===== src/rtl/cpu_clock_ctrl_if.sv =====
// Request/status bundle between the front panel, the clock divider, the CPU and cpu_clock_ctrl.
interface cpu_clock_ctrl_if #(
    parameter int unsigned CNT_W = 32
);
    logic             clock_div;
    logic             run_req;
    logic             halt_req;
    logic             step_req;
    logic             cpu_halt;
    logic             cpu_en;
    logic [1:0]       mode;
    logic [CNT_W-1:0] cycle_count;
    logic             halted_by_cpu;

    modport master (
        output clock_div, run_req, halt_req, step_req, cpu_halt,
        input  cpu_en, mode, cycle_count, halted_by_cpu
    );

    modport slave (
        input  clock_div, run_req, halt_req, step_req, cpu_halt,
        output cpu_en, mode, cycle_count, halted_by_cpu
    );
endinterface


===== src/rtl/cpu_clock_ctrl.sv =====
// Turns divided-clock rising edges into gated single-cycle CPU enables (run/halt/step) and counts them.
// Optional request debounce filter enabled with `define BTN_DEBOUNCE_EN.
module cpu_clock_ctrl #(
    parameter int unsigned CNT_W = 32
`ifdef BTN_DEBOUNCE_EN
    , parameter int unsigned DEBOUNCE_CYCLES = 16
`endif
) (
    input  logic            clk,
    input  logic            reset,
    cpu_clock_ctrl_if.slave bus
);

    typedef enum logic [1:0] {
        HALTED    = 2'd0,
        RUNNING   = 2'd1,
        STEP_WAIT = 2'd2
    } mode_e;

    mode_e            state;
    logic             cpu_en;
    logic [CNT_W-1:0] cycle_count;
    logic             halted_by_cpu;

    // Request vectors are ordered {step, halt, run}.
    logic [2:0] req_raw;
    logic [2:0] req_lvl;
    logic [2:0] req_q;
    logic [2:0] req_e;
    logic       clock_div_q;
    logic       tick;
    logic       run_e;
    logic       halt_e;
    logic       step_e;
    logic       issue;

    assign req_raw = {bus.step_req, bus.halt_req, bus.run_req};

`ifdef BTN_DEBOUNCE_EN
    localparam int unsigned DB_W = (DEBOUNCE_CYCLES > 1) ? $clog2(DEBOUNCE_CYCLES) : 1;

    logic [DB_W-1:0] db_cnt [3];

    // Filtered level follows the raw input only after DEBOUNCE_CYCLES consecutive differing samples.
    always_ff @(posedge clk) begin
        if (reset) begin
            req_lvl <= '1;
            for (int i = 0; i < 3; i++) db_cnt[i] <= '0;
        end else begin
            for (int i = 0; i < 3; i++) begin
                if (req_raw[i] == req_lvl[i]) begin
                    db_cnt[i] <= '0;
                end else if (db_cnt[i] == DB_W'(DEBOUNCE_CYCLES - 1)) begin
                    req_lvl[i] <= req_raw[i];
                    db_cnt[i]  <= '0;
                end else begin
                    db_cnt[i] <= db_cnt[i] + DB_W'(1);
                end
            end
        end
    end
`else
    assign req_lvl = req_raw;
`endif

    assign tick   = bus.clock_div & ~clock_div_q;
    assign req_e  = req_lvl & ~req_q;
    assign run_e  = req_e[0];
    assign halt_e = req_e[1];
    assign step_e = req_e[2];

    // A tick becomes a pulse only when no halt source wins in the same cycle.
    assign issue = tick & ~halt_e &
                   (((state == RUNNING) & ~bus.cpu_halt) | (state == STEP_WAIT));

    always_ff @(posedge clk) begin
        if (reset) begin
            state         <= HALTED;
            clock_div_q   <= 1'b1;
            req_q         <= '1;
            cpu_en        <= 1'b0;
            cycle_count   <= '0;
            halted_by_cpu <= 1'b0;
        end else begin
            clock_div_q <= bus.clock_div;
            req_q       <= req_lvl;
            cpu_en      <= issue;
            if (issue && (cycle_count != '1)) begin
                cycle_count <= cycle_count + CNT_W'(1);
            end

            unique case (state)
                HALTED: begin
                    if (!halt_e) begin
                        if (run_e) begin
                            state         <= RUNNING;
                            halted_by_cpu <= 1'b0;
                        end else if (step_e) begin
                            state         <= STEP_WAIT;
                            halted_by_cpu <= 1'b0;
                        end
                    end
                end
                RUNNING: begin
                    if (bus.cpu_halt) begin
                        state         <= HALTED;
                        halted_by_cpu <= 1'b1;
                    end else if (halt_e) begin
                        state         <= HALTED;
                        halted_by_cpu <= 1'b0;
                    end
                end
                STEP_WAIT: begin
                    if (halt_e || tick) begin
                        state         <= HALTED;
                        halted_by_cpu <= 1'b0;
                    end
                end
                default: state <= HALTED;
            endcase
        end
    end

    assign bus.cpu_en        = cpu_en;
    assign bus.mode          = 2'(state);
    assign bus.cycle_count   = cycle_count;
    assign bus.halted_by_cpu = halted_by_cpu;

endmodule


===== src/flat_wrapper.sv =====
// flat-port wrapper written by rule: the top's interface ports become plain ports
module cpu_clock_ctrl_flat 
#(
    parameter int unsigned CNT_W = 32

)
  (clk, reset, bus_clock_div, bus_run_req, bus_halt_req, bus_step_req, bus_cpu_halt, bus_cpu_en, bus_mode, bus_cycle_count, bus_halted_by_cpu);
  cpu_clock_ctrl_if #(.CNT_W(CNT_W)) bus_i ();
  input  logic clk;
  input  logic reset;
  input wire logic [$bits(bus_i.clock_div)-1:0] bus_clock_div;
  input wire logic [$bits(bus_i.run_req)-1:0] bus_run_req;
  input wire logic [$bits(bus_i.halt_req)-1:0] bus_halt_req;
  input wire logic [$bits(bus_i.step_req)-1:0] bus_step_req;
  input wire logic [$bits(bus_i.cpu_halt)-1:0] bus_cpu_halt;
  output wire logic [$bits(bus_i.cpu_en)-1:0] bus_cpu_en;
  output wire logic [$bits(bus_i.mode)-1:0] bus_mode;
  output wire logic [$bits(bus_i.cycle_count)-1:0] bus_cycle_count;
  output wire logic [$bits(bus_i.halted_by_cpu)-1:0] bus_halted_by_cpu;
  assign bus_i.clock_div = bus_clock_div;
  assign bus_i.run_req = bus_run_req;
  assign bus_i.halt_req = bus_halt_req;
  assign bus_i.step_req = bus_step_req;
  assign bus_i.cpu_halt = bus_cpu_halt;
  assign bus_cpu_en = bus_i.cpu_en;
  assign bus_mode = bus_i.mode;
  assign bus_cycle_count = bus_i.cycle_count;
  assign bus_halted_by_cpu = bus_i.halted_by_cpu;
  cpu_clock_ctrl #(.CNT_W(CNT_W)) u_core (.clk(clk), .reset(reset), .bus(bus_i));
endmodule

===== config.mk =====
export PLATFORM = asap7
export DESIGN_NAME = cpu_clock_ctrl_flat
export DESIGN_NICKNAME = d
export VERILOG_FILES = /design/src/rtl/cpu_clock_ctrl_if.sv /design/src/rtl/cpu_clock_ctrl.sv /design/src/flat_wrapper.sv
export SDC_FILE = /design/constraint.sdc
export NUM_CORES = 1
export LEC_CHECK = 0
export BUFFER_PORTS_ARGS = -buffer_cell BUFx2_ASAP7_75t_R
export CAP_MARGIN = 20
export CORE_MARGIN = 1
export CORE_UTILIZATION = 55
export CORNER = TC
export CTS_CLUSTER_DIAMETER = 10
export DETAILED_ROUTE_END_ITERATION = 7
export HOLD_SLACK_MARGIN = 15.0
export PLACE_DENSITY_LB_ADDON = 0.2
export SYNTH_ARGS = -nofsm -noshare
export SYNTH_HDL_FRONTEND = slang
export SYNTH_SLANG_ARGS = --single-unit

===== constraint.sdc =====
# times in ps, capacitances in fF
create_clock -name clk -period 460 [get_ports clk]
set_clock_uncertainty 10 [all_clocks]
set_input_delay 92 -clock clk [delete_from_list [all_inputs] [get_ports clk]]
set_output_delay 92 -clock clk [all_outputs]
set_load 5 [all_outputs]

==> impl_metrics.yaml, run 1 <==
routing:
  avgRoutedWirePerCell_um: 1.572
  vias_per_cell: 6.421
  detail_route.first_pass.iterations: 2
  detail_route.wirelength_um: 500
  detailroute.via_count: 2042
  drt_iter0_drc: 22
  drt_drc_violations_left: 0
  drt.antenna.violating_nets: 0
status:
  status: "complete, no violations"
worst_setup_path:
  crit_path_cell_trace: "OR5x1 -> OR4x2 -> OR3x2 -> NAND2x2 -> OR2x2 -> AND3x1"
  criticalPathCategory: "flip-flop to flip-flop"
  cp_num_buf_inv: 0
  startpoint_type: "flip-flop"
  worstPathRequired_ps: 493
  kind_of_cell_with_the_highest_combined_delay_on_the_critical_path: "simple AND/OR/NAND/NOR gates"
  crit_slowest_cell: "DFFHQNx1"
  endpoint_kind: "flip-flop"
  critical_path_peak_fanout: 18
  worst_ep_arrival_time_ps: 419
  slowest_delay_ps: 73
clock_network:
  h-tree-depth: 2
  cts_tree: "built"
  ctsResizeCount: 0
  cts_hold_buf: 0
  post_cts.repair.setup_buffers: 0
  sink_count: 40
  worst_setup_hold_path_clk_slew_ps: 39
  ctsRootBufferMaster: "BUFx2"
  clock_latency_on_the_worst_skew_pair_ps: 55
  cts_inserted_buffers: 5
  clock_tree.buffer_depth: 2
logic_synthesis:
  syn_area_per_cell_um2: 0.1270
  synthesis.area_um2: 28.18
  ys_types: 28
  synth_seq_area_share: 0.4139
  postSynth.asyncResetShare: 0
  synth_warnings: 1
  synthCells: 222
  synth.ff_latch_count: 40
  syn-num-nets: 229
  synth_ff_type: "DFFHQNx1"
floorplanning:
  initial_core_util: 0.5632
  design.core.area_um2: 50.04
  num_io_pins: 43
  die_area_um2: 83.87
  number_of_standard_cell_rows_in_the_floorplan: 26
  die_h_um: 9.158
  die_x_um: 9.158
layout:
  insertedDiodeCount: 0
  design.final.nets: 272
  drive_above_1_share: 0.3571
  final.fill_count: 270
  final_core_util: 0.6620
  p_r_area_growth_vs_syn_pct: 17.54
timing:
  finalMaxSlewViolations: 0
  setup_viol_count_final: 0
  finalWorstPathRequiredPeriod_ps: 385.5
  worst-slew-pin-transition_ps: 151.4
  slew_headroom: 0.5270
  finalSetupTns_ps: 0
  timing.final.hold_violations: 0
  fmax_mhz: 2594
  grt_setup_unrepaired: "false"
  period_share: 0.8380
global_route:
  grt_start_max_net_pins: 23
  grtUsageTotal: 0.07615
  via_count_of_the_first_global_routing_pass: 1931
  overflow: 0
  grt_first_pass_wirelength_um: 836
hold_path:
  hp-class: "input port to flip-flop"
place:
  port_buffers: 42
  gpl.final_weighted_congestion: 0.5450
  dp_hpwl_um: 388.9
power_and_ir_drop:
  leakage_uw: 0.03093
  power_density_nw_per_um2: 5662
  irDropWorstVdd_uv: 1327
job:
  maxCapViolCount: 0
-- stage by stage --
stage / power, µW / instance area (µm²) / instances / setup slack [ps] / hold slack [ps]
after floorplan: 123.7 / 28.18 / 222 / 112.3 / 49.18
after global placement: 126.2 / 32.25 / 310 / 83.83 / 52.36
after detailed placement: 126.4 / 32.25 / 310 / 80.26 / 53.05
after CTS: 188.1 / 33.13 / 318 / 75.22 / 42.38
after global routing: 191.7 / 33.13 / 318 / 61.55 / 39.79
final: 187.6 / 33.13 / 318 / 74.51 / 44.39
-- power breakdown --
part           internal [µW]  switching (µW)  leakage [µW]
Combinational           6.31            9.70        0.0211
Sequential               104            1.68       0.00877
Clock                   30.6            35.4       0.00108
Total                    141            46.8        0.0309
-- cells in the final DEF (no fill, tap or decap), drive strengths merged, types with 7 or more instances in the layout --
| cell type | instances |
|---|---|
| AND2 | 9 |
| OR2 | 9 |
| INV | 43 |
| AO21 | 12 |
| BUF | 49 |
| OA211 | 7 |
| OR5 | 7 |
| OR3 | 9 |
| DFFHQN | 40 |
| OR4 | 10 |
| OA21 | 11 |
| NOR2 | 13 |
| AND3 | 13 |
-- cells by family (layout without fill, tap and decap cells) --
logic type,count (synthesis),count (layout),share of synthesized area
buffers and inverters,48,92,0.08329
and+or+nand+nor,83,83,0.2845
DFF,40,40,0.4139
xor gates and xnor gates,6,6,0.03414
AOI/OAI and AO/OA,45,45,0.1842
-- synth_stat cells, drive strengths merged, types with 6 or more instances --
cell	number	share of area
AND2	9	0.028
AND3	13	0.040
AO21	12	0.037
AOI211	6	0.037
BUF	6	0.018
DFFHQN	40	0.41
INV	42	0.065
NOR2	13	0.040
OA21	11	0.040
OA211	7	0.029
OR2	9	0.028
OR3	9	0.028
OR4	10	0.037
OR5	7	0.029
XNOR2	6	0.034
-- path summary, 6_finish.rpt --
| path | from | endpoint | slack (ps) | cells after the start |
|---|---|---|---|---|
| max | u_core.bus.cycle_count[0] | u_core.bus.cycle_count[21] | 75 | 6 |
| min reg2reg | u_core.bus.cycle_count[25] | u_core.bus.cycle_count[25] | 52 | 1 |
| min | bus_step_req | u_core.req_q[2] | 44 | 2 |
| max reg2reg | u_core.bus.cycle_count[0] | u_core.bus.cycle_count[21] | 75 | 6 |
-- final cells by class --
class / count / area [µm²] / area share
tap: 52 / 1.516 / 0.04577
clock inverter: 1 / 0.1021 / 0.003081
clock buffer: 7 / 0.7727 / 0.02333
multi-input combinational: 134 / 14.17 / 0.4278
inverter: 42 / 1.837 / 0.05546
sequential: 40 / 11.66 / 0.3521
timing repair buffer: 42 / 3.062 / 0.09243
-- sequential cells by signal (all words and copies together) (netlist names) --
signal and count:
u_core.bus.cycle_count 32, u_core.bus.cpu_en 1, u_core.bus.halted_by_cpu 1, u_core.req_q 3
u_core.clock_div_q 1, u_core.bus.mode 2
-- metal layers --
layer	global-route usage	vias to the layer above	wire length, µm
M1	-	842	-
M2	0.1658	1060	196
M3	0.1424	111	235
M4	0.02826	29	44
M5	0.03654	0	23
M6	0	0	0
M7	0	-	0
No activity file was read; power rests on OpenSTA's default activity.
==> inputs of run 2 (changes only) <==
--- a/config.mk
+++ b/config.mk
@@ -5,10 +5,11 @@
 export SDC_FILE = /design/constraint.sdc
 export NUM_CORES = 1
 export LEC_CHECK = 0
+export ABC_AREA = 1
 export BUFFER_PORTS_ARGS = -buffer_cell BUFx2_ASAP7_75t_R
 export CAP_MARGIN = 20
 export CORE_MARGIN = 1
-export CORE_UTILIZATION = 55
+export CORE_UTILIZATION = 58
 export CORNER = TC
 export CTS_CLUSTER_DIAMETER = 10
 export DETAILED_ROUTE_END_ITERATION = 7
==> constraint.sdc (replaced) <==
# times in ps, capacitances in fF
create_clock -name clk -period 360 [get_ports clk]
set_clock_uncertainty 10 [all_clocks]
set_input_delay 72 -clock clk [delete_from_list [all_inputs] [get_ports clk]]
set_output_delay 72 -clock clk [all_outputs]
set_load 5 [all_outputs]
==> run 2 against run 1 <==
Register-to-register slack got worse by 48 ps. Critical path depth increased by 2. Non-clock buffer count increased by 6. Cell area increased by 41%. Worst hold slack got worse by 23 ps. First-iteration DRC count increased by 4.5%. Synthesized area increased by 46%. Largest cell class unchanged. Total power increased by 70%. Setup slack got worse by 48 ps. Sequential share of layout area decreased by 10 points.
==> impl_metrics.yaml, run 2 <==
routing:
  route.m3.wl_um: 395
  drt.antenna.violating_nets: 0
  avgRoutedWirePerCell_um: 1.651
  drt_iter0_drc: 23
  detail_route.wirelength_um: 781
  dr_wl_m4_um: 62
  route.layer.m2.wl_um: 305
  vias_per_cell: 6.302
  detailroute.via_count: 2981
  detail_route.first_pass.iterations: 3
  drt_drc_violations_left: 0
layout:
  design.final.nets: 419
  combined_flip_flop_and_latch_cell_area_um2: 11.66
  layout_commonest_cell: "NOR2x1"
  final_core_util: 0.6869
  regMostFlops: "u_core.bus.cycle_count"
  final.fill_count: 404
  final_cell_mix: "NOR2x1, NAND2x1, INVx1, BUFx2, DFFHQNx1"
  p_r_area_growth_vs_syn_pct: 12.86
  drive_above_1_share: 0.2228
  insertedDiodeCount: 0
  multi_input_comb_area_um2: 26.20
  number_of_flip_flops_in_the_largest_register: 32
worst_setup_path:
  startpoint_type: "flip-flop"
  slowest_delay_ps: 85
  criticalPathCategory: "flip-flop to flip-flop"
  crit_path_cell_trace: "NOR2x2 -> NAND2x2 -> NOR2x2 -> NAND2x2 -> OAI21x1 -> BUFx3 -> OR2x2 -> AOI21x1"
  critical_path_peak_fanout: 17
  endpoint_kind: "flip-flop"
  worst_ep_arrival_time_ps: 366
  crit_slowest_cell: "DFFHQNx1"
  worstPathRequired_ps: 392
clock_network:
  h-tree-depth: 2
  cts_tree: "built"
  post_cts.repair.setup_buffers: 0
  ctsRootBufferMaster: "BUFx2"
  worst_setup_hold_path_clk_slew_ps: 45
  clock_latency_on_the_worst_skew_pair_ps: 58
  sink_count: 40
  clock_tree.buffer_depth: 2
  cts_inserted_buffers: 5
timing:
  finalSetupTns_ps: 0
  slew_headroom: 0.6278
  timing.final.hold_violations: 0
  fmax_mhz: 2995
  grt_setup_unrepaired: "false"
  finalWorstPathRequiredPeriod_ps: 333.9
  setup_viol_count_final: 0
  worst-slew-pin-transition_ps: 119.1
  period_share: 0.9276
  finalMaxSlewViolations: 0
logic_synthesis:
  postSynth.asyncResetShare: 0
  synth_area_leader_cell: "DFFHQNx1"
  synth_commonest_cells: "NOR2x1, NAND2x1, INVx1"
  ys_types: 24
  synth_ff_type: "DFFHQNx1"
  yosys.area.top_type_share: 0.2827
  syn-num-nets: 374
  synthesis.area_um2: 41.26
  syn_area_per_cell_um2: 0.1124
  netlist_top_cells_area: "DFFHQNx1, NOR2x1, NAND2x1"
  synth_seq_area_share: 0.2827
  synth_warnings: 1
  synth.ff_latch_count: 40
  synthCells: 367
  yosys.cell_count.top_type: "NOR2x1"
global_route:
  grt_start_max_net_pins: 27
  grt_first_pass_wirelength_um: 1296
  grtUsageTotal: 0.09222
  overflow: 0
  via_count_of_the_first_global_routing_pass: 2816
power_and_ir_drop:
  power_density_nw_per_um2: 6864
  leakage_uw: 0.03863
  irDropWorstVdd_uv: 2226
floorplanning:
  die_area_um2: 108.9
  design.core.area_um2: 67.80
  number_of_standard_cell_rows_in_the_floorplan: 30
  num_io_pins: 43
  initial_core_util: 0.6086
  die_x_um: 10.43
  die_h_um: 10.43
place:
  port_buffers: 42
  dp_hpwl_um: 631
  gpl.final_weighted_congestion: 0.5748
hold_path:
  hp-class: "input port to flip-flop"
job:
  maxCapViolCount: 0
status:
  status: "complete, no violations"
==> run 2: changes by cell type after synthesis, sizes merged, moves of 10 or more <==
| cell | change |
|---|---|
| NOR2 | +66 |
| OR4 | -10 |
| AND3 | -11 |
| INV | +11 |
| AOI21 | +29 |
| NAND2 | +61 |
| OAI21 | +25 |
==> run 2: repair_timing <==
item | 4_1_cts | 5_1_grt
resized for setup | 0 | 0
endpoints found under the hold margin | 0 | 1
hold buffers | 0 | 1
==> run 2: cells by family (layout without fill, tap and decap cells) <==
logic type | count (synthesis) | in the layout | synth area share
buffers and inverters | 63 | 109 | 0.08233
xor gates and xnor gates | 1 | 1 | 0.003887
AOI/OAI and AO/OA | 83 | 83 | 0.2251
DFF | 40 | 40 | 0.2827
and+or+nand+nor | 180 | 180 | 0.4060
==> run 2: path summary, 6_finish.rpt <==
check	from	endpoint	slack [ps]	cells after the start
max	u_core.bus.cycle_count[0]	u_core.bus.cycle_count[4]	26	8
min	bus_halt_req	u_core.req_q[1]	21	2
max reg2reg	u_core.bus.cycle_count[0]	u_core.bus.cycle_count[4]	26	8
min reg2reg	u_core.bus.cycle_count[2]	u_core.bus.cycle_count[2]	48	1
==> run 2: power by group <==
| group | internal, µW | leakage [µW] | switching, µW | total (µW) |
|---|---|---|---|---|
| clock | 44.8 | 0.00129 | 50.9 | 95.8 |
| combinational | 25.5 | 0.0285 | 46.8 | 72.3 |
| sequential | 141 | 0.00879 | 10.1 | 152 |
==> run 2: metal layers <==
layer | global-route usage | share of wire | up-vias
M5 | 0.02229 | 0.023 | 0
M6 | 0 | 0 | 0
M2 | 0.2034 | 0.39 | 1579
M7 | 0 | 0 | -
M4 | 0.02772 | 0.079 | 30
M1 | - | - | 1227
M3 | 0.1923 | 0.51 | 145
==> run 2: layout make-up <==
cell class                      count  share of cell area
Tap cell                           60             0.03757
Sequential cell                    40              0.2505
Inverter                           53             0.05135
Clock buffer                        6             0.01722
Multi-Input combinational cell    264              0.5626
Clock inverter                      2            0.004070
Timing Repair Buffer               48             0.07671
==> run 2: worst max-delay path, delay by kind of cell (launching register included) <==
family	cells	cell delay (ps)
AO/OA/AOI/OAI	2	33
buffers and inverters	1	41
flip-flops	1	85
AND/OR/NAND/NOR	5	144
==> run 2: per-stage QoR <==
stage / total power, µW / area, µm² / hold slack [ps] / setup WS [ps] / cells
floorplan: 218.9 / 41.26 / 46.67 / 60.32 / 367
global placement: 229.9 / 45.50 / 48.24 / 41.25 / 464
detailed placement: 230.4 / 45.50 / 49.64 / 35.70 / 464
CTS: 320.1 / 46.50 / 15.24 / 31.53 / 472
global route: 329.2 / 46.57 / 17.13 / 17.78 / 473
finish: 319.6 / 46.57 / 21.11 / 26.05 / 473
==> inputs of run 3 (changes only) <==
--- a/config.mk
+++ b/config.mk
@@ -8,13 +8,16 @@
 export ABC_AREA = 1
 export BUFFER_PORTS_ARGS = -buffer_cell BUFx2_ASAP7_75t_R
 export CAP_MARGIN = 20
+export CELL_PAD_IN_SITES_DETAIL_PLACEMENT = 2
+export CELL_PAD_IN_SITES_GLOBAL_PLACEMENT = 2
 export CORE_MARGIN = 1
-export CORE_UTILIZATION = 58
+export CORE_UTILIZATION = 36
 export CORNER = TC
 export CTS_CLUSTER_DIAMETER = 10
 export DETAILED_ROUTE_END_ITERATION = 7
 export HOLD_SLACK_MARGIN = 15.0
 export PLACE_DENSITY_LB_ADDON = 0.2
+export SLEW_MARGIN = 40
 export SYNTH_ARGS = -nofsm -noshare
 export SYNTH_HDL_FRONTEND = slang
 export SYNTH_SLANG_ARGS = --single-unit
==> run 3 against run 2 <==
Non-clock buffer count grew 1. Cell area grew 1.5%. Sequential power is essentially flat. Maximum frequency grew 3.1%. Clock-buffer cell count grew 1. Global-route usage shrank 1.8 points. Sequential cell count is the same. Critical path type unchanged. Highest routed layer unchanged.
==> impl_metrics.yaml, run 3 (synthesized netlist as in run 2, its figures left out) <==
global_route:
  grt.busiest_layer: "M2"
  grt_first_pass_wirelength_um: 1523
  grt_start_max_net_pins: 27
  m2_usage: 0.1644
  via_count_of_the_first_global_routing_pass: 3046
  grtUsageTotal: 0.07393
  grt.m4_usage: 0.01685
  grt_util_m3: 0.1575
  overflow: 0
floorplanning:
  num_io_pins: 43
  die_x_um: 12.71
  die_h_um: 12.71
  design.core.area_um2: 112.0
  number_of_standard_cell_rows_in_the_floorplan: 39
  initial_core_util: 0.3683
  die_area_um2: 161.4
routing:
  vias_per_cell: 6.035
  drt.antenna.violating_nets: 0
  detailroute.via_count: 2969
  avgRoutedWirePerCell_um: 1.915
  drt_iter0_drc: 25
  drt_drc_violations_left: 0
  detail_route.wirelength_um: 942
  detail_route.first_pass.iterations: 3
layout:
  number_of_flip_flops_in_the_largest_register: 32
  layout_commonest_cell: "NOR2x1"
  p_r_area_growth_vs_syn_pct: 14.59
  insertedDiodeCount: 0
  drive_above_1_share: 0.2246
  design.final.nets: 420
  regMostFlops: "u_core.bus.cycle_count"
  final_cell_mix: "NOR2x1, NAND2x1, INVx1, BUFx2, DFFHQNx1"
clock_network:
  cts_inserted_buffers: 5
  post_cts.repair.setup_buffers: 0
  ctsRootBufferMaster: "BUFx4"
  sink_count: 40
  clock_latency_on_the_worst_skew_pair_ps: 58
  clock_tree.buffer_depth: 2
  worst_setup_hold_path_clk_slew_ps: 26
  cts_hold_buf: 0
  cts_tree: "built"
  h-tree-depth: 2
  ctsResizeCount: 0
worst_setup_path:
  startpoint_type: "flip-flop"
  kind_of_cell_with_the_highest_combined_delay_on_the_critical_path: "simple AND/OR/NAND/NOR gates"
  worst_ep_arrival_time_ps: 359
  critical_path.reg2reg.startpoint: "u_core.bus.cycle_count[25]"
  criticalPathCategory: "flip-flop to flip-flop"
  slowest_delay_ps: 72
  crit_path_cell_trace: "NOR2x1 -> NAND2x1 -> NOR2x1 -> NAND2x1 -> OAI21x1 -> BUFx6f -> OR2x2 -> AOI21x1"
  reg2reg_to: "u_core.bus.cycle_count[22]"
  regToRegSetupSlack_ps: 36
  cp_num_buf_inv: 1
  r2r.worst_path.cells: 8
  critical_path_peak_fanout: 19
  worstPathRequired_ps: 395
  crit_slowest_cell: "DFFHQNx1"
  endpoint_kind: "flip-flop"
timing:
  setup_viol_count_final: 0
  worst-slew-pin-transition_ps: 131.5
  slew_headroom: 0.5889
  fmax_mhz: 3086
  finalMaxSlewViolations: 0
  finalSetupTns_ps: 0
  period_share: 0.9001
  finalWorstPathRequiredPeriod_ps: 324.0
  timing.final.hold_violations: 0
  fin_hold_ws_ps: 21.13
  postLayoutSetupSlackWorst_ps: 35.96
  grt_setup_unrepaired: "false"
job:
  maxCapViolCount: 0
power_and_ir_drop:
  power_density_nw_per_um2: 6855
  leakage_uw: 0.03921
  irDropWorstVdd_uv: 2227
place:
  dp_hpwl_um: 762.6
  port_buffers: 42
  gpl.final_weighted_congestion: 0.5521
  post-place-ws_ps: 36.55
hold_path:
  hold_path_end: "u_core.req_q[2]"
  min_from: "bus_step_req"
  holdPathStages: 3
  hp-class: "input port to flip-flop"
status:
  status: "complete, no violations"
[run 3: cell count changes in the layout (fill, tap and decap cells not counted), sizes merged]
cell	change
BUF	+2
INV	-1
[run 3: metrics by stage]
stage          power, µW  utilization  cell area (µm²)  instances
2_1_floorplan      218.9            -            41.26        367
3_3_place_gp       232.0       0.4130            46.26        484
3_5_place_dp       232.7       0.4130            46.26        484
4_1_cts            328.1       0.4221            47.28        492
5_1_grt            335.8       0.4221            47.28        492
6_report           324.1       0.4221            47.28        492
[run 3: final cells by class]
class / instances / area [µm²]
Multi-Input combinational cell: 264 / 26.20
Inverter: 53 / 2.391
Fill cell: 762 / 64.74
Timing Repair Buffer: 49 / 3.732
Tap cell: 78 / 2.274
Clock inverter: 1 / 0.1021
Clock buffer: 7 / 0.9185
Sequential cell: 40 / 11.66
[run 3: worst max path at each step]
stage / start / endpoint / cells past startpoint
after floorplan: u_core.bus.mode[1] / u_core.bus.cycle_count[23] / 7
after global placement: u_core.bus.cycle_count[26] / u_core.bus.cycle_count[22] / 8
after detailed placement: u_core.bus.cycle_count[0] / u_core.bus.cycle_count[22] / 8
after CTS: u_core.bus.cycle_count[0] / u_core.bus.cycle_count[22] / 8
after global routing: u_core.bus.cycle_count[0] / u_core.bus.cycle_count[22] / 8
final: u_core.bus.cycle_count[25] / u_core.bus.cycle_count[22] / 8
[run 3: power breakdown]
| group | internal (µW) | switching [µW] | leakage, µW |
|---|---|---|---|
| clock network | 50.2 | 48.2 | 0.00134 |
| registers | 142 | 10.0 | 0.00879 |
| logic | 26.2 | 47.6 | 0.0291 |
| total | 218 | 106 | 0.0392 |
[run 3: worst register-to-register path: stages, from the launching register on]
cell	delay, ps
DFFHQNx1	72
NOR2x1	27
NAND2x1	32
NOR2x1	28
NAND2x1	33
OAI21x1	29
BUFx6f	36
OR2x2	33
AOI21x1	12
[run 3: per-layer routing]
layer / up-vias / routed length (µm)
M5: 0 / 27
M3: 85 / 470
M7: - / 0
M6: 0 / 0
M2: 1624 / 408
M1: 1229 / -
M4: 31 / 35
